<file path="config.mk">
export PLATFORM = asap7
export DESIGN_NAME = cgr_kmer_dump_flat
export DESIGN_NICKNAME = d
export VERILOG_FILES = /design/src/rtl/cgr_kmer_dump_pkg.sv /design/src/rtl/cgr_kmer_dump_if.sv /design/src/rtl/cgr_kmer_dump_serializer.sv /design/src/rtl/cgr_kmer_dump.sv /design/src/flat_wrapper.sv
export SDC_FILE = /design/constraint.sdc
export NUM_CORES = 1
export LEC_CHECK = 0
export BUFFER_PORTS_ARGS = -buffer_cell BUFx4_ASAP7_75t_R
export CAP_MARGIN = 20
export CORE_MARGIN = 1.2
export CORE_UTILIZATION = 40
export CORNER = TC
export CTS_CLUSTER_DIAMETER = 30
export DETAILED_ROUTE_END_ITERATION = 6
export MAX_ROUTING_LAYER = M5
export PLACE_DENSITY_LB_ADDON = 0.15
export SETUP_SLACK_MARGIN = 5.0
export SLEW_MARGIN = 20
export SYNTH_ARGS = -nofsm -noshare
export SYNTH_HDL_FRONTEND = slang
export SYNTH_SLANG_ARGS = --single-unit
</file>
<file path="constraint.sdc">
# times in ps, capacitances in fF
create_clock -name CLK -period 310 [get_ports CLK]
set_input_delay 62 -clock CLK [delete_from_list [all_inputs] [get_ports CLK]]
set_output_delay 62 -clock CLK [all_outputs]
set_load 1 [all_outputs]
</file>
<file path="src/rtl/cgr_kmer_dump_pkg.sv">
// -----------------------------------------------------------------------------
// cgr_pkg
// Shared definitions for the CGR k-mer counter readout path.
//   K       : default k-mer length in symbols
//   ADDR_W  : count RAM address width, {x[K-1:0], y[K-1:0]}
//   CNT_W   : default width of one count word
//   state_e : scan FSM states
//   addr_to_sym : recovers symbol idx of a k-mer from its CGR address
// -----------------------------------------------------------------------------
package cgr_pkg;

   localparam int K      = 8;
   localparam int ADDR_W = 2 * K;
   localparam int CNT_W  = 16;

   typedef enum logic [2:0] {
      IDLE,
      READ,
      EVAL,
      EMIT,
      NEXT,
      DONE
   } state_e;

   // Bit idx of each address half holds symbol idx (bit 0 is the oldest).
   // The x half supplies the high symbol bit, the y half the low bit.
   // The optional k argument lets callers with a non-default K reuse it.
   function automatic logic [1:0] addr_to_sym(input logic [63:0] addr,
                                              input int          idx,
                                              input int          k = K);
      return {addr[k + idx], addr[idx]};
   endfunction

endpackage

</file>
<file path="src/rtl/cgr_kmer_dump_if.sv">
// -----------------------------------------------------------------------------
// cgr_kmer_dump_if
// Symbol stream leaving the k-mer dump: one 2-bit symbol per beat, K beats
// per k-mer, framed by sym_first/sym_last, with the k-mer count alongside.
//   sym_valid  : beat valid (source)
//   sym_ready  : beat accepted (sink)
//   sym_out    : symbol {a,b}
//   sym_first  : first symbol of a k-mer
//   sym_last   : last symbol of a k-mer
//   kmer_count : count of the k-mer in flight, stable for the whole k-mer
// -----------------------------------------------------------------------------
interface cgr_kmer_dump_if #(
   parameter int CNT_W = cgr_pkg::CNT_W
) ();

   logic             sym_valid;
   logic             sym_ready;
   logic [1:0]       sym_out;
   logic             sym_first;
   logic             sym_last;
   logic [CNT_W-1:0] kmer_count;

   modport master (
      output sym_valid,
      input  sym_ready,
      output sym_out,
      output sym_first,
      output sym_last,
      output kmer_count
   );

   modport slave (
      input  sym_valid,
      output sym_ready,
      input  sym_out,
      input  sym_first,
      input  sym_last,
      input  kmer_count
   );

endinterface

</file>
<file path="src/rtl/cgr_kmer_dump_serializer.sv">
// -----------------------------------------------------------------------------
// kmer_serializer
// Turns one latched CGR address into K symbols on a valid/ready stream,
// oldest symbol first.
//   CLK, RST : clock, asynchronous active-high reset
//   load     : capture addr/count and start emitting (one-cycle pulse)
//   addr     : CGR address of the k-mer to emit
//   count    : count to present on kmer_count for the whole k-mer
//   last_acc : the final symbol is being accepted this cycle
//   sym      : symbol stream (master side)
// -----------------------------------------------------------------------------
module kmer_serializer #(
   parameter int K     = cgr_pkg::K,
   parameter int CNT_W = cgr_pkg::CNT_W
) (
   input  logic               CLK,
   input  logic               RST,
   input  logic               load,
   input  logic [2*K-1:0]     addr,
   input  logic [CNT_W-1:0]   count,
   output logic               last_acc,
   cgr_kmer_dump_if.master    sym
);

   import cgr_pkg::addr_to_sym;

   localparam int IDX_W = (K > 1) ? $clog2(K) : 1;

   logic             active;
   logic [IDX_W-1:0] sym_idx;
   logic [2*K-1:0]   addr_q;
   logic [CNT_W-1:0] count_q;
   logic             is_last;

   assign is_last = (sym_idx == IDX_W'(K - 1));

   // NOTE: sequential state uses non-blocking assignments so every register
   // samples pre-edge values regardless of process ordering.
   always_ff @(posedge CLK or posedge RST) begin
      if (RST) begin
         active  <= 1'b0;
         sym_idx <= '0;
         addr_q  <= '0;
         count_q <= '0;
      end else if (load) begin
         active  <= 1'b1;
         sym_idx <= '0;
         addr_q  <= addr;
         count_q <= count;
      end else if (active && sym.sym_ready) begin
         if (is_last) begin
            active <= 1'b0;
         end else begin
            sym_idx <= sym_idx + 1'b1;
         end
      end
   end

   // Outputs are pure functions of held registers, so they cannot change
   // while the sink stalls.
   assign sym.sym_valid  = active;
   assign sym.sym_out    = active ? addr_to_sym(64'(addr_q), int'(sym_idx), K) : 2'b00;
   assign sym.sym_first  = active && (sym_idx == '0);
   assign sym.sym_last   = active && is_last;
   assign sym.kmer_count = count_q;
   assign last_acc       = active && sym.sym_ready && is_last;

endmodule

</file>
<file path="src/rtl/cgr_kmer_dump.sv">
// -----------------------------------------------------------------------------
// cgr_kmer_dump
// Scans the CGR count RAM in ascending address order. Each address whose
// count is non-zero and >= threshold is decoded back to its k-mer and sent
// out as K symbols with its count. Optionally clears every scanned word.
//   CLK, RST    : clock, asynchronous active-high reset
//   start       : begin a scan (ignored while busy); latches threshold/clear_en
//   threshold   : minimum count to emit (0 behaves like 1)
//   clear_en    : write 0 to every scanned address
//   busy, done  : scan in progress / one-cycle completion pulse
//   ram_rd_en, ram_addr, ram_rd_data : synchronous RAM read (1-cycle latency)
//   ram_wr_en, ram_wr_data           : RAM clear write at ram_addr
//   sym         : k-mer symbol stream (master side)
// -----------------------------------------------------------------------------
module cgr_kmer_dump #(
   parameter int K     = cgr_pkg::K,
   parameter int CNT_W = cgr_pkg::CNT_W
) (
   input  logic               CLK,
   input  logic               RST,
   input  logic               start,
   input  logic [CNT_W-1:0]   threshold,
   input  logic               clear_en,
   output logic               busy,
   output logic               done,
   output logic               ram_rd_en,
   output logic [2*K-1:0]     ram_addr,
   input  logic [CNT_W-1:0]   ram_rd_data,
   output logic               ram_wr_en,
   output logic [CNT_W-1:0]   ram_wr_data,
   cgr_kmer_dump_if.master    sym
);

   localparam int ADDR_W = 2 * K;

   import cgr_pkg::*;

   state_e            state;
   state_e            state_nxt;

   // One spare bit so the scan counter can never wrap silently.
   logic [ADDR_W:0]   scan_addr;
   logic [CNT_W-1:0]  thr_q;
   logic              clr_q;

   logic [CNT_W-1:0]  thr_eff;
   logic              hit;
   logic              scan_end;
   logic              load;
   logic              last_acc;

   // Threshold 0 is treated as 1 so empty RAM words are never emitted.
   assign thr_eff  = (thr_q == '0) ? CNT_W'(1) : thr_q;
   assign hit      = (ram_rd_data != '0) && (ram_rd_data >= thr_eff);
   assign scan_end = (scan_addr[ADDR_W-1:0] == '1);

   // ---------------------------------------------------------------- state
   always_ff @(posedge CLK or posedge RST) begin
      if (RST) begin
         state <= IDLE;
      end else begin
         state <= state_nxt;
      end
   end

   // ----------------------------------------------------------- next state
   // NOTE: every combinational output gets a default first, so no path
   // leaves a signal unassigned and no latch is inferred.
   always_comb begin
      state_nxt = state;
      unique case (state)
         IDLE: if (start)    state_nxt = READ;
         READ:               state_nxt = EVAL;
         EVAL:               state_nxt = hit ? EMIT : NEXT;
         EMIT: if (last_acc) state_nxt = NEXT;
         NEXT:               state_nxt = scan_end ? DONE : READ;
         DONE:               state_nxt = IDLE;
         default:            state_nxt = IDLE;
      endcase
   end

   // -------------------------------------------------------------- outputs
   always_comb begin
      busy      = 1'b0;
      done      = 1'b0;
      ram_rd_en = 1'b0;
      ram_wr_en = 1'b0;
      load      = 1'b0;
      unique case (state)
         IDLE: ;
         READ: begin
            busy      = 1'b1;
            ram_rd_en = 1'b1;
         end
         EVAL: begin
            busy      = 1'b1;
            ram_wr_en = clr_q;
            load      = hit;
         end
         EMIT, NEXT: busy = 1'b1;
         DONE: begin
            busy = 1'b1;
            done = 1'b1;
         end
         default: ;
      endcase
   end

   assign ram_addr    = scan_addr[ADDR_W-1:0];
   assign ram_wr_data = '0;

   // ------------------------------------------------------------- datapath
   // Scan parameters are captured only when a scan is accepted, so a start
   // pulse during a scan neither restarts it nor changes its threshold.
   always_ff @(posedge CLK or posedge RST) begin
      if (RST) begin
         scan_addr <= '0;
         thr_q     <= '0;
         clr_q     <= 1'b0;
      end else if (state == IDLE && start) begin
         scan_addr <= '0;
         thr_q     <= threshold;
         clr_q     <= clear_en;
      end else if (state == NEXT && !scan_end) begin
         scan_addr <= scan_addr + 1'b1;
      end
   end

   kmer_serializer #(
      .K     (K),
      .CNT_W (CNT_W)
   ) u_ser (
      .CLK      (CLK),
      .RST      (RST),
      .load     (load),
      .addr     (scan_addr[ADDR_W-1:0]),
      .count    (ram_rd_data),
      .last_acc (last_acc),
      .sym      (sym)
   );

endmodule
</file>
<file path="src/flat_wrapper.sv">
// flat-port wrapper written by rule: the top's interface ports become plain ports
module cgr_kmer_dump_flat import cgr_pkg::*;
#(
   parameter int K     = cgr_pkg::K,
   parameter int CNT_W = cgr_pkg::CNT_W
)
  (CLK, RST, start, threshold, clear_en, busy, done, ram_rd_en, ram_addr, ram_rd_data, ram_wr_en, ram_wr_data, sym_sym_valid, sym_sym_ready, sym_sym_out, sym_sym_first, sym_sym_last, sym_kmer_count);
  cgr_kmer_dump_if #(.CNT_W(CNT_W)) sym_i ();
  input  logic CLK;
  input  logic RST;
  input  logic start;
  input  logic [CNT_W-1:0] threshold;
  input  logic clear_en;
  output logic busy;
  output logic done;
  output logic ram_rd_en;
  output logic [2*K-1:0] ram_addr;
  input  logic [CNT_W-1:0] ram_rd_data;
  output logic ram_wr_en;
  output logic [CNT_W-1:0] ram_wr_data;
  output wire logic [$bits(sym_i.sym_valid)-1:0] sym_sym_valid;
  input wire logic [$bits(sym_i.sym_ready)-1:0] sym_sym_ready;
  output wire logic [$bits(sym_i.sym_out)-1:0] sym_sym_out;
  output wire logic [$bits(sym_i.sym_first)-1:0] sym_sym_first;
  output wire logic [$bits(sym_i.sym_last)-1:0] sym_sym_last;
  output wire logic [$bits(sym_i.kmer_count)-1:0] sym_kmer_count;
  assign sym_sym_valid = sym_i.sym_valid;
  assign sym_i.sym_ready = sym_sym_ready;
  assign sym_sym_out = sym_i.sym_out;
  assign sym_sym_first = sym_i.sym_first;
  assign sym_sym_last = sym_i.sym_last;
  assign sym_kmer_count = sym_i.kmer_count;
  cgr_kmer_dump #(.K(K), .CNT_W(CNT_W)) u_core (.CLK(CLK), .RST(RST), .start(start), .threshold(threshold), .clear_en(clear_en), .busy(busy), .done(done), .ram_rd_en(ram_rd_en), .ram_addr(ram_addr), .ram_rd_data(ram_rd_data), .ram_wr_en(ram_wr_en), .ram_wr_data(ram_wr_data), .sym(sym_i));
endmodule
</file>
After elaboration in Yosys (flattened, before gate mapping)

Cells that the tools add are included.

Reductions and logical operators: 19
Mux-type cells: 25
Equality and inequality tests: 10
$add $sub $neg: 3
Order comparisons: 3

Operator list:

| kind                  | count |
|---|---|
| $mux 17               | 2 |
| $mux 3                | 7 |
| $add 17x1->17 const B | 1 |
| $eq 16x16->1 const B  | 1 |
| $ge 16x16->1          | 1 |
| $logic_not 16->1      | 1 |
| $mux 16               | 1 |
| $reduce_bool 16->1    | 1 |
| $pmux 3 s5            | 1 |
| $mux 1                | 11 |
| $eq 3x3->1 const B    | 3 |
| $logic_and 1x1->1     | 7 |
| $lt 3x7->1 const B    | 1 |
| $lt 5x7->1 const B    | 1 |
| $bmux 1 s6            | 1 |
| $eq 3x2->1 const B    | 2 |
| $logic_not 3->1       | 2 |
| $reduce_and 2->1      | 3 |
| $reduce_bool 2->1     | 3 |
| $add 4x3->5 const A   | 1 |
| $reduce_or 5->1       | 1 |
| $ne 2x1->1 const B    | 2 |
| $add 3x1->3 const B   | 1 |
| $bmux 1 s3            | 1 |
| other kinds (4)       | 4 |

Output and inout port bits: 57
Register bits after elaboration: 73

Longest topological paths before layout

Gate-level depths: netlist of run 1.

Word-level depth: 7
Mapped depth: 8
Gate-level depth less buffers: 6

By module

From an unflattened synthesis of run 1, not the netlist that was laid out.

Cells, all modules: 419
Area total of the unflattened synthesis: 58.612 µm²

Modules (own cells, without submodules):

| module          | cells each | times used | sequential area each (µm²) | area an instance (µm²) |
|---|---|---|---|---|
| cgr_kmer_dump   | 241        | 1          | 13.647                     | 32.892 |
| kmer_serializer | 178        | 1          | 13.647                     | 25.719 |

Worst setup path after synthesis of run 1

OpenSTA, ideal clock, no wires.

Path type: reg2reg
Start: reg u_core.thr_q[7]
End: reg u_core.u_ser.count_q[13] (netlist: u_core.u_ser.sym.kmer_count[13])
Required time: 291.3 ps
Setup slack: -16.4 ps
Arrival: 307.7 ps
Buffers on the path: 2
Library setup time: 18.7 ps
Cell stages (with the launch flop): 9
Period minus slack after synthesis: 326.4 ps
Cells stage by stage: DFFASRHQNx1 > XOR2x2 > OA211x2 > AO221x1 > OA211x2 > BUFx6f > OAI21x1 > BUFx6f > AO21x2

Cells in the longest elaborated chain, start to end: 5

RTL lines:

| element                | RTL line                       | RTL |
|---|---|---|
| from (decl)            | cgr_kmer_dump.sv:43            | `logic [CNT_W-1:0] thr_q;` |
| from (signal assigned) | cgr_kmer_dump.sv:122           | `thr_q <= threshold;` |
| $logic_not 16->1       | cgr_kmer_dump.sv:53            | `assign thr_eff = (thr_q == '0) ? CNT_W'(1) : thr_q;` |
| $mux 16 *              | cgr_kmer_dump.sv:53            |  |
| $ge 16x16->1 *         | cgr_kmer_dump.sv:54            | `assign hit = (ram_rd_data != '0) && (ram_rd_data >= thr_eff);` |
| $logic_and 1x1->1 *    | cgr_kmer_dump.sv:54            |  |
| $mux 1 *               | cgr_kmer_dump.sv:89            | `unique case (state)` |
| to (signal assigned)   | cgr_kmer_dump_serializer.sv:49 | `count_q <= count;` |
| to (decl)              | cgr_kmer_dump_serializer.sv:32 | `logic [CNT_W-1:0] count_q;` |

Every way passes the cells marked *; elsewhere a longest branch is shown, timed or not.
A chain may end at the register's enable or synchronous reset.

Final worst setup path of run 1

Start: reg u_core.thr_q[11]
End: reg u_core.u_ser.sym_idx[1]

Cells in the longest elaborated chain, start to end: 7
Elaborated cells between the ends (all ways): 9
Those cells by class: 1 x order compare; 1 x eq/ne; 3 x mux; 4 x reduce/logical

RTL lines:

| element                                                          | RTL line                       | RTL |
|---|---|---|
| $logic_not 16->1                                                 | cgr_kmer_dump.sv:53            |  |
| $mux 16 *                                                        | cgr_kmer_dump.sv:53            |  |
| $ge 16x16->1 *                                                   | cgr_kmer_dump.sv:54            |  |
| $logic_and 1x1->1 *                                              | cgr_kmer_dump.sv:54            |  |
| $mux 1 *                                                         | cgr_kmer_dump.sv:89            |  |
| $ne 2x1->1 (no line) / $reduce_bool 2->1 (equally long branches) | --                             |  |
| $reduce_and 2->1 (no line)                                       | --                             |  |
| to (signal assigned)                                             | cgr_kmer_dump_serializer.sv:54 | `sym_idx <= sym_idx + 1'b1;` |
| to (decl)                                                        | cgr_kmer_dump_serializer.sv:30 | `logic [IDX_W-1:0] sym_idx;` |

Marked as above.

==> results of run 1 <==
[repair_timing]
item                                    4_1_cts  5_1_grt
pin swaps                                    23       14
gates resized for setup                      14       14
gates cloned                                  4        2
setup buffers                                15       12
hold endpoints to repair                      0        0
hold buffers                                  0        0
endpoints found under the setup margin       52       51
[worst max-delay path: stages, from the launching register on]
cell,delay (ps)
DFFASRHQNx1_ASAP7_75t_R,77
BUFx3_ASAP7_75t_R,29
OA211x2_ASAP7_75t_R,31
OR3x1_ASAP7_75t_R,27
AO21x1_ASAP7_75t_R,22
AO32x2_ASAP7_75t_R,45
OAI21x1_ASAP7_75t_R,35
BUFx3_ASAP7_75t_R,31
OA211x2_ASAP7_75t_R,27
[flip-flops by register name (all words and copies together), names as in the netlist]
name and flops:
u_core.scan_addr 16, u_core.thr_q 16, u_core.u_ser.addr_q 16, u_core.u_ser.sym.kmer_count 16
u_core.state 3, u_core.u_ser.sym_idx 3, u_core.clr_q 1, u_core.u_ser.sym.sym_valid 1
[power by group]
| part | switching, W | internal, W |
|---|---|---|
| Sequential | 0.0000769 | 0.000404 |
| Combinational | 0.000314 | 0.000438 |
| Clock | 0.0000935 | 0.000108 |
| Total | 0.000485 | 0.000949 |
[routing by layer]
layer	part of all wire [%]	wire length [µm]	GRT usage, %	vias to the layer above
M1	-	-	-	1778
M2	41	550	17.9	2593
M3	45	612	13.9	259
M4	8.0	108	2.28	68
M5	5.6	75	3.73	0
M6	0	0	-	0
M7	0	0	-	-
[final cells by class]
type	instances	area, µm²
Clock buffer	15	1.82
Clock inverter	1	0.0729
Fill cell	785	63.3
Inverter	51	2.27
Multi-Input combinational cell	253	27.2
Sequential cell	72	27.3
Tap cell	88	2.57
Tie cell	88	3.85
Timing Repair Buffer	161	15.9
[cells by family (layout without fill, tap and decap cells)]
| group | after synthesis | count (layout) | share of synthesized area (%) |
|---|---|---|---|
| adder cells (fa/ha/maj) | 1 | 1 | 0.219 |
| AND/OR/NAND/NOR | 108 | 108 | 16.5 |
| AO/OA/AOI/OAI | 129 | 129 | 24.3 |
| buffers and inverters | 91 | 228 | 9.26 |
| flip-flops | 72 | 72 | 45.6 |
| other | 2 | 88 | 0.146 |
| XOR/XNOR | 15 | 15 | 4.02 |
[synth_stat cells, types with 3 or more instances]
library cell	n	share of area (%)
XOR2x2_ASAP7_75t_R	7	1.9
OR2x2_ASAP7_75t_R	7	1.0
AND4x1_ASAP7_75t_R	4	0.68
AO21x2_ASAP7_75t_R	13	2.2
AND3x1_ASAP7_75t_R	14	2.0
AND2x2_ASAP7_75t_R	9	1.3
INVx1_ASAP7_75t_R	51	3.7
AOI21x1_ASAP7_75t_R	19	3.7
OAI21x1_ASAP7_75t_R	8	1.6
OR3x1_ASAP7_75t_R	19	2.8
BUFx6f_ASAP7_75t_R	5	1.2
BUFx2_ASAP7_75t_R	33	4.0
AO21x1_ASAP7_75t_R	10	1.5
XNOR2x2_ASAP7_75t_R	8	2.1
OR5x1_ASAP7_75t_R	3	0.58
OR4x1_ASAP7_75t_R	10	1.7
DFFASRHQNx1_ASAP7_75t_R	72	46
AO22x1_ASAP7_75t_R	4	0.88
NOR2x1_ASAP7_75t_R	8	1.2
OA21x2_ASAP7_75t_R	22	3.8
OA211x2_ASAP7_75t_R	47	9.2
AOI211x1_ASAP7_75t_R	3	0.88
NAND2x1_ASAP7_75t_R	31	4.5
[worst min path at each step]
stage	startpoint	end	depth (start not counted)
after global routing	RST	u_core.scan_addr[11]	2
after floorplan	u_core.u_ser.addr_q[2]	u_core.u_ser.addr_q[2]	1
after detailed placement	u_core.u_ser.addr_q[15]	u_core.u_ser.addr_q[15]	1
after CTS	RST	u_core.scan_addr[12]	2
after global placement	u_core.u_ser.addr_q[7]	u_core.u_ser.addr_q[7]	1
final	RST	u_core.scan_addr[11]	2
[metrics by stage]
step | instance area [µm²] | hold WS, ps | total power, W | setup slack, ps | std cells
finish | 81.0 | 15.2 | 0.00143 | -33.3 | 729
global route | 81.0 | 12.4 | 0.00149 | -41.1 | 729
CTS | 79.9 | 12.0 | 0.00142 | -29.6 | 718
detailed placement | 75.7 | 59.1 | 0.00118 | -27.2 | 683
global placement | 75.7 | 58.2 | 0.00117 | -23.9 | 683
floorplan | 63.6 | 56.0 | 0.000976 | -12.7 | 504
==> summary.txt, run 1 <==
=================================================================================
Result of the run                                                    finished, violations left
Failing checks                                                       negative setup slack
CTS tree                                                                     done
Setup slack, reg-to-reg                                                    -33 ps
Commonest cells after routing, fill and taps aside                   BUFx4_ASAP7_75t_R (84), DFFASRHQNx1_ASAP7_75t_R (72), TIEHIx1_ASAP7_75t_R (72), BUFx3_ASAP7_75t_R (71), INVx1_ASAP7_75t_R (48)
Ys async rst share                                                           100%
Data arrival time of the critical path                                     389 ps
Number of clock sinks                                                          72
Unrepaired setup endpoints after global routing                               yes
Layout cell share with drive strength beyond 1                              46.8%
VDD IR-drop max                                                           3450 µV
Distinct cell type count after synthesis                                       31
Die X                                                                     14.6 µm
Length of the first detailed-routing pass in iterations                         2
Destination of the critical timing path                              u_core.u_ser.sym_idx[1]
Layout Utilization                                                          56.1%
Wire length of the first global-routing pass                              2070 µm
Routed wire length                                                        1350 µm
Endpoint of the most critical register-to-register path              u_core.u_ser.sym_idx[1]
Cell count of the worst reg-to-reg path                                         8
Number of buffer cells added on primary ports                                  77
Kind of end point of the critical path                                  flip-flop
Number of top-level pins                                                       94
Layout overhead on the synthesized area                                     35.4%
Initial core utilization                                                    41.4%
Number of violations of the max-capacitance limit                               0
Diodes inserted                                                                 0
Final routed wire length divided by cell count                            1.85 µm
Number of buffers created by CTS                                                9
Maximum number of buffers from clock root to sink                               2
Register clock-pin slew on the reported worst setup and hold paths          22 ps
Largest net degree at the start of global routing                              60
Start point of the critical path                                     u_core.thr_q[11]
Number of DRC markers after the initial detailed-route iteration              209
Number of remaining DRC errors                                                  0
Vias                                                                         4698
Most common cell after layout, fill and taps aside                   BUFx4_ASAP7_75t_R
Final worst path period share                                                111%
Final layout net count                                                        673
Max Fanout on Critical Path                                                     6
Tightest slew margin relative to the limit                                  50.1%
Total negative slack for setup checks                                     -904 ps
Number of global-route vias before repair                                    4252
Core Rows                                                                      44
Reg-to-reg critical path startpoint                                  u_core.thr_q[11]
Post-synth design cell area                                              59.8 µm²
Type of element launching the critical path                             flip-flop
Clk Latency, worst-skew pair                                                63 ps
Mean post-synth cell area                                               0.143 µm²
Root buf cell                                                        BUFx4_ASAP7_75t_R
Min-delay worst type                                                 input port to asynchronous set/reset pin
Pins over their slew limit                                                      0
Achievable clock frequency                                               2.91 GHz
Number of setup violations in the final report                                 41
Transition at the pin with the smallest max-transition slack               160 ps
Total gr overflow                                                               0
Vias per cell                                                                6.44
Clock period minus worst slack                                             343 ps
Number of nets with antenna violations after detailed routing                   0
Worst clock skew                                                          4.61 ps
Required arrival time at the worst endpoint                                355 ps
Placeable core region                                                     144 µm²
Flops & latches, synth                                                         72
Die area                                                                  214 µm²
Post-synthesis cell count                                                     418
Commonest register cell after synthesis                              DFFASRHQNx1_ASAP7_75t_R
Classification of the worst setup path                               flip-flop to flip-flop
Count of endpoints failing hold in the final timing report                      0
Ys Warns                                                                        1
HPWL after detailed placement                                             1010 µm
Power density of the placed cells                                    17700 nW/µm²
Total global-route track usage                                              9.96%
Die Span Y                                                                14.6 µm
Static Leak                                                               68.9 nW
H-tree depth                                                                    3
Final setup slack of the worst path                                      -33.3 ps
RePlAce Congestion                                                          0.619
Register area share after synthesis                                         45.6%
=================================================================================
Power figures use the tool's default switching activity.
==> run 2, diff against run 1 <==
--- a/config.mk
+++ b/config.mk
@@ -7,9 +7,9 @@
 export LEC_CHECK = 0
 export BUFFER_PORTS_ARGS = -buffer_cell BUFx4_ASAP7_75t_R
 export CAP_MARGIN = 20
-export CORE_MARGIN = 1.2
 export CORE_UTILIZATION = 40
 export CORNER = TC
+export CTS_BUF_LIST = BUFx16f_ASAP7_75t_R
 export CTS_CLUSTER_DIAMETER = 30
 export DETAILED_ROUTE_END_ITERATION = 6
 export MAX_ROUTING_LAYER = M5
==> summary.txt, run 2 (synthesized netlist as in run 1, its figures left out) <==
=================================================================================
Min-delay worst type                                                 input port to asynchronous set/reset pin
Number of setup violations in the final report                                 40   -2.4%
Total internal power                                                    0.00103 W   +8.4%
Register clock-pin slew on the reported worst setup and hold paths          11 ps   -11 ps
Root buf cell                                                        BUFx16f_ASAP7_75t_R
Total global-route track usage                                              10.4%   +0.44 points
Maximum number of buffers from clock root to sink                               2   unchanged
Length of the first detailed-routing pass in iterations                         2   unchanged
Vias                                                                         4638   -1.3%
Routed wire length                                                        1280 µm   -4.8%
Number of buffers created by CTS                                                9   unchanged
Count of endpoints failing hold in the final timing report                      0   unchanged
Initial core utilization                                                    41.4%   unchanged
Data arrival time of the critical path                                     350 ps   -39 ps
Number of DRC markers after the initial detailed-route iteration              121   -42%
Type of element launching the critical path                             flip-flop
CTS tree                                                                     done
Result of the run                                                    finished, violations left
Final setup slack of the worst path                                      -12.2 ps   +21.1 ps
HPWL after detailed placement                                             1000 µm   -0.41%
Number of nets with antenna violations after detailed routing                   0   unchanged
Tightest slew margin relative to the limit                                  68.8%   +19 points
Layout Utilization                                                          56.0%   -0.16 points
Vias per cell                                                                6.50   +0.94%
Number of remaining DRC errors                                                  0   unchanged
Pins over their slew limit                                                      0   unchanged
Transition at the pin with the smallest max-transition slack              99.8 ps   -59.8 ps
Final worst path period share                                                104%   -6.8 points
Clk Latency, worst-skew pair                                                48 ps   -16 ps
RePlAce Congestion                                                          0.627   +1.3%
Number of clock sinks                                                          72   unchanged
Static Leak                                                               68.9 nW   about the same
VDD IR-drop max                                                           4630 µV   +34%
Hold-fix buffers at CTS                                                         0   unchanged
Largest net degree at the start of global routing                              33   -45%
Kind of end point of the critical path                                  flip-flop
Clock power share                                                           21.0%   +7.0 points
Die Span Y                                                                14.2 µm   -2.7%
Clock period minus worst slack                                             322 ps   -21.1 ps
Number of buffer cells added on primary ports                                  77   unchanged
Final layout net count                                                        657   -2.4%
Final routed wire length divided by cell count                            1.80 µm   -2.6%
Placeable core region                                                     144 µm²   unchanged
Number of violations of the max-capacitance limit                               0   unchanged
Layout overhead on the synthesized area                                     35.0%
Failing checks                                                       negative setup slack
Commonest cells after routing, fill and taps aside                   BUFx4_ASAP7_75t_R (77), DFFASRHQNx1_ASAP7_75t_R (72), TIEHIx1_ASAP7_75t_R (72), BUFx3_ASAP7_75t_R (54), INVx1_ASAP7_75t_R (52)
Core Rows                                                                      44   unchanged
Net switching power                                                    0.000497 W   +2.5%
Layout cell share with drive strength beyond 1                              44.3%   -2.5 points
Worst Hold Margin                                                         39.3 ps   +24.0 ps
Power share of the combinational group                                      47.2%   -5.2 points
Die X                                                                     14.2 µm   -2.7%
Switching share of total power                                              32.6%   -1.2 points
Max Fanout on Critical Path                                                     8   +2
Wire length of the first global-routing pass                              2020 µm   -2.7%
Classification of the worst setup path                               flip-flop to flip-flop
Relative contribution of sequential cells to total power                    31.9%   -1.6 points
Number of top-level pins                                                       94   unchanged
Die area                                                                  202 µm²   -5.4%
Worst clock skew                                                          3.65 ps   -0.960 ps
Most common cell after layout, fill and taps aside                   BUFx4_ASAP7_75t_R
Number of global-route vias before repair                                    4260   +0.19%
Unrepaired setup endpoints after global routing                               yes
Required arrival time at the worst endpoint                                337 ps   -18 ps
Achievable clock frequency                                               3.10 GHz   +6.6%
Diodes inserted                                                                 0   unchanged
H-tree depth                                                                    3   unchanged
Total gr overflow                                                               0   unchanged
Power density of the placed cells                                    18900 nW/µm²   +6.7%
=================================================================================
-- run 2: final cells by class --
cell class | count | area (µm²)
clock buffer | 9 | 2.89
clock inverter | 7 | 0.394
fill | 806 | 63.6
inverter | 51 | 2.25
multi-input combinational | 253 | 26.9
sequential | 72 | 27.3
tap | 88 | 2.57
tie | 88 | 3.85
timing repair buffer | 145 | 14.6
-- run 2: routing by layer --
| metal | track usage (%) | up-vias | wire [µm] | share of wire (%) |
|---|---|---|---|---|
| M1 | - | 1746 | - | - |
| M2 | 19.5 | 2553 | 531 | 41 |
| M3 | 14.0 | 267 | 563 | 44 |
| M4 | 2.06 | 72 | 106 | 8.3 |
| M5 | 4.12 | 0 | 81 | 6.3 |
| M6 | - | 0 | 0 | 0 |
| M7 | - | - | 0 | 0 |
-- run 2: power by group through the flow --
stage               logic, W  registers, W  clock network, W
detailed placement  0.000702      0.000491                 0
finish              0.000719      0.000486          0.000320
CTS                 0.000714      0.000488          0.000324
floorplan           0.000483      0.000493                 0
global placement    0.000696      0.000490                 0
global route        0.000755      0.000495          0.000333
-- run 2: metrics by stage --
stage                     cells  power [W]  instance area, µm²  setup slack, ps  setup TNS (ps)
after floorplan             504   0.000976                63.6            -12.7            -230
after global placement      688    0.00119                76.6            -20.7            -629
after detailed placement    688    0.00119                76.6            -22.9            -716
after CTS                   709    0.00153                80.4            -14.1            -361
after global routing        713    0.00158                80.8            -23.0            -760
final                       713    0.00153                80.8            -12.2            -315
-- run 2: timing repair --
| item | CTS | global route |
|---|---|---|
| pin swaps | 7 | 9 |
| gates cloned | 1 | 0 |
| endpoints found under the setup margin | 43 | 47 |
| setup buffers | 4 | 4 |
| resized for setup | 3 | 0 |
-- run 2: worst paths after layout --
| path | start | slack [ps] | end | depth (start not counted) |
|---|---|---|---|---|
| setup reg to reg | u_core.thr_q[11] | -12 | u_core.u_ser.sym_idx[1] | 8 |
| setup / recovery | u_core.thr_q[11] | -12 | u_core.u_ser.sym_idx[1] | 8 |
| max in group asynchronous | RST | 192 | u_core.u_ser.sym.kmer_count[2] | 3 |
| hold / removal | RST | 39 | u_core.clr_q | 2 |
| hold reg to reg | u_core.u_ser.addr_q[11] | 58 | u_core.u_ser.addr_q[11] | 1 |
| min in group CLK | threshold[0] | 46 | u_core.thr_q[0] | 2 |
-- run 2: worst max-delay path, stage by stage (launching register included) --
cell,delay [ps]
DFFASRHQNx1_ASAP7_75t_R,73
XOR2x2_ASAP7_75t_R,34
OA211x2_ASAP7_75t_R,39
AO21x1_ASAP7_75t_R,22
AO32x1_ASAP7_75t_R,36
BUFx6f_ASAP7_75t_R,23
OAI21x1_ASAP7_75t_R,20
BUFx6f_ASAP7_75t_R,27
OA211x2_ASAP7_75t_R,28
==> run 3, diff against run 2 <==
--- a/config.mk
+++ b/config.mk
@@ -7,7 +7,7 @@
 export LEC_CHECK = 0
 export BUFFER_PORTS_ARGS = -buffer_cell BUFx4_ASAP7_75t_R
 export CAP_MARGIN = 20
-export CORE_UTILIZATION = 40
+export CORE_UTILIZATION = 51
 export CORNER = TC
 export CTS_BUF_LIST = BUFx16f_ASAP7_75t_R
 export CTS_CLUSTER_DIAMETER = 30
==> summary.txt, run 3 (synthesized netlist as in run 1, its figures left out) <==
=================================================================================
Die X                                                                     12.8 µm   -9.8%
Total of fill cells in the finished design                                    622   -23%
Tightest slew margin relative to the limit                                  69.4%   +0.59 points
Area used by multi-input combinational logic                             27.1 µm²   +0.65%
HPWL after detailed placement                                              938 µm   -6.5%
Layout Cell Area excl Fill                                               80.1 µm²   -0.87%
Worst clock skew                                                          4.85 ps   +1.19 ps
Routing usage on M3                                                         16.3%   +2.4 points
Sequential cell area                                                     27.3 µm²   unchanged
Largest net degree at the start of global routing                              52   +58%
Global Route M4 Usage                                                       2.70%   +0.63 points
Number of global-route vias before repair                                    4187   -1.7%
Number of setup violations in the final report                                 41   +2.5%
Power density of the placed cells                                    19000 nW/µm²   +0.42%
Max Fanout on Critical Path                                                     8   unchanged
Wire length of the first global-routing pass                              1920 µm   -4.7%
Number of violations of the max-capacitance limit                               0   unchanged
Maximum number of buffers from clock root to sink                               2   unchanged
Count of endpoints failing hold in the final timing report                      0   unchanged
Layout Utilization                                                          70.4%   +14 points
Clock period minus worst slack                                             331 ps   +8.52 ps
Register clock-pin slew on the reported worst setup and hold paths          11 ps   about the same
CTS tree                                                                     done
Final routed wire length divided by cell count                            1.73 µm   -3.7%
GRT busiest layer                                                              M2
Pins over their slew limit                                                      0   unchanged
Total negative slack for setup checks                                     -534 ps   -220 ps
RePlAce Congestion                                                          0.650   +3.8%
Number of remaining DRC errors                                                  0   unchanged
Core Rows                                                                      39   -11%
Number of buffer cells added on primary ports                                  77   unchanged
Min-delay worst type                                                 input port to asynchronous set/reset pin
Final setup slack of the worst path                                      -20.7 ps   -8.52 ps
Placed insts                                                                  673   -2.2%
Diodes inserted                                                                 0   unchanged
Hold-fix buffers at CTS                                                         0   unchanged
Unrepaired setup endpoints after global routing                               yes
Setup slack, reg-to-reg                                                    -21 ps   -9 ps
Initial core utilization                                                    52.6%   +11 points
Final worst path period share                                                107%   +2.7 points
Type of element launching the critical path                             flip-flop
Required arrival time at the worst endpoint                                338 ps   about the same
Final layout net count                                                        653   -0.61%
Layout overhead on the synthesized area                                     33.9%
Classification of the worst setup path                               flip-flop to flip-flop
Number of nets with antenna violations after detailed routing                   0   unchanged
Post-route insts no fill                                                      699   -2.0%
Die Span Y                                                                12.8 µm   -9.8%
Total gr overflow                                                               0   unchanged
Number of DRC markers after the initial detailed-route iteration              179   +48%
Failing checks                                                       negative setup slack
M2 track demand over resource                                               21.9%   +2.4 points
Routed wire length                                                        1210 µm   -5.6%
VDD IR-drop max                                                           9090 µV   +96%
Number of top-level pins                                                       94   unchanged
Length of the first detailed-routing pass in iterations                         4   +2
Result of the run                                                    finished, violations left
Number of buffers created by CTS                                                9   unchanged
Root buf cell                                                        BUFx16f_ASAP7_75t_R
Most common cell after layout, fill and taps aside                   BUFx4_ASAP7_75t_R
Data arrival time of the critical path                                     358 ps   +9 ps
Post-Place Worst Slack                                                   -28.7 ps   -5.73 ps
Kind of end point of the critical path                                  flip-flop
Layout cell share with drive strength beyond 1                              44.0%   -0.36 points
H-tree depth                                                                    3   unchanged
Die area                                                                  165 µm²   -19%
Vias per cell                                                                6.54   +0.57%
Vias                                                                         4573   -1.4%
Cell area after placement                                                75.7 µm²   -1.2%
Transition at the pin with the smallest max-transition slack              97.9 ps   -1.88 ps
Clk Latency, worst-skew pair                                                49 ps   about the same
Commonest cells after routing, fill and taps aside                   BUFx4_ASAP7_75t_R (75), DFFASRHQNx1_ASAP7_75t_R (72), TIEHIx1_ASAP7_75t_R (72), INVx1_ASAP7_75t_R (52), BUFx3_ASAP7_75t_R (52)
Static Leak                                                               67.8 nW   -1.7%
Placeable core region                                                     114 µm²   -21%
Achievable clock frequency                                               3.02 GHz   -2.6%
Number of clock sinks                                                          72   unchanged
Total global-route track usage                                              11.7%   +1.3 points
=================================================================================
[run 3: final cells by class]
cell class,count,area share [%]
sequential,72,34.1
multi-input combinational,254,33.8
timing repair buffer,140,17.5
tie,88,4.81
clock buffer,9,3.60
tap,78,2.84
inverter,51,2.80
clock inverter,7,0.492
[run 3: routing by layer]
layer,routed length (µm),share of wire (%),vias to the layer above
M1,-,-,1740
M2,479,40,2475
M3,556,46,291
M4,118,9.7,67
M5,57,4.7,0
M6,0,0,0
M7,0,0,-
[run 3: power by group]
| part | leakage, nW | internal [W] | switching, W | total [W] |
|---|---|---|---|---|
| Sequential | 12.4 | 0.000407 | 0.0000810 | 0.000488 |
| Clock | 4.94 | 0.000204 | 0.000115 | 0.000319 |
| Combinational | 50.5 | 0.000411 | 0.000300 | 0.000711 |
[run 3: worst max-delay path: stages, from the launching register on]
cell	delay, ps
DFFASRHQNx1_ASAP7_75t_R	74
XOR2x2_ASAP7_75t_R	34
OA211x2_ASAP7_75t_R	38
AND4x1_ASAP7_75t_R	18
OA211x2_ASAP7_75t_R	43
BUFx6f_ASAP7_75t_R	21
OAI21x1_ASAP7_75t_R	24
BUFx3_ASAP7_75t_R	32
AO21x2_ASAP7_75t_R	22
[run 3: path summary, 6_finish.rpt]
| check | startpoint | endpoint | cells past startpoint |
|---|---|---|---|
| setup reg to reg | u_core.thr_q[11] | u_core.u_ser.sym.kmer_count[1] | 8 |
| max in group asynchronous | RST | u_core.u_ser.sym.kmer_count[4] | 3 |
| hold / removal | RST | u_core.clr_q | 2 |
| hold reg to reg | u_core.u_ser.addr_q[3] | u_core.u_ser.addr_q[3] | 1 |
| setup / recovery | u_core.thr_q[11] | u_core.u_ser.sym.kmer_count[1] | 8 |
| min in group CLK | threshold[11] | u_core.thr_q[11] | 2 |
[run 3: per-stage QoR]
step	power (W)	hold slack (ps)
after detailed placement	0.00118	58.4
after floorplan	0.000976	56.0
final	0.00152	41.0
after global routing	0.00157	42.0
after global placement	0.00117	58.4
after CTS	0.00151	41.4
[run 3: repair_timing]
item,4_1_cts,5_1_grt
resized for setup,6,5
cloned,2,2
pin swaps,10,12
setup buffers,4,2
setup endpoints to repair,43,45
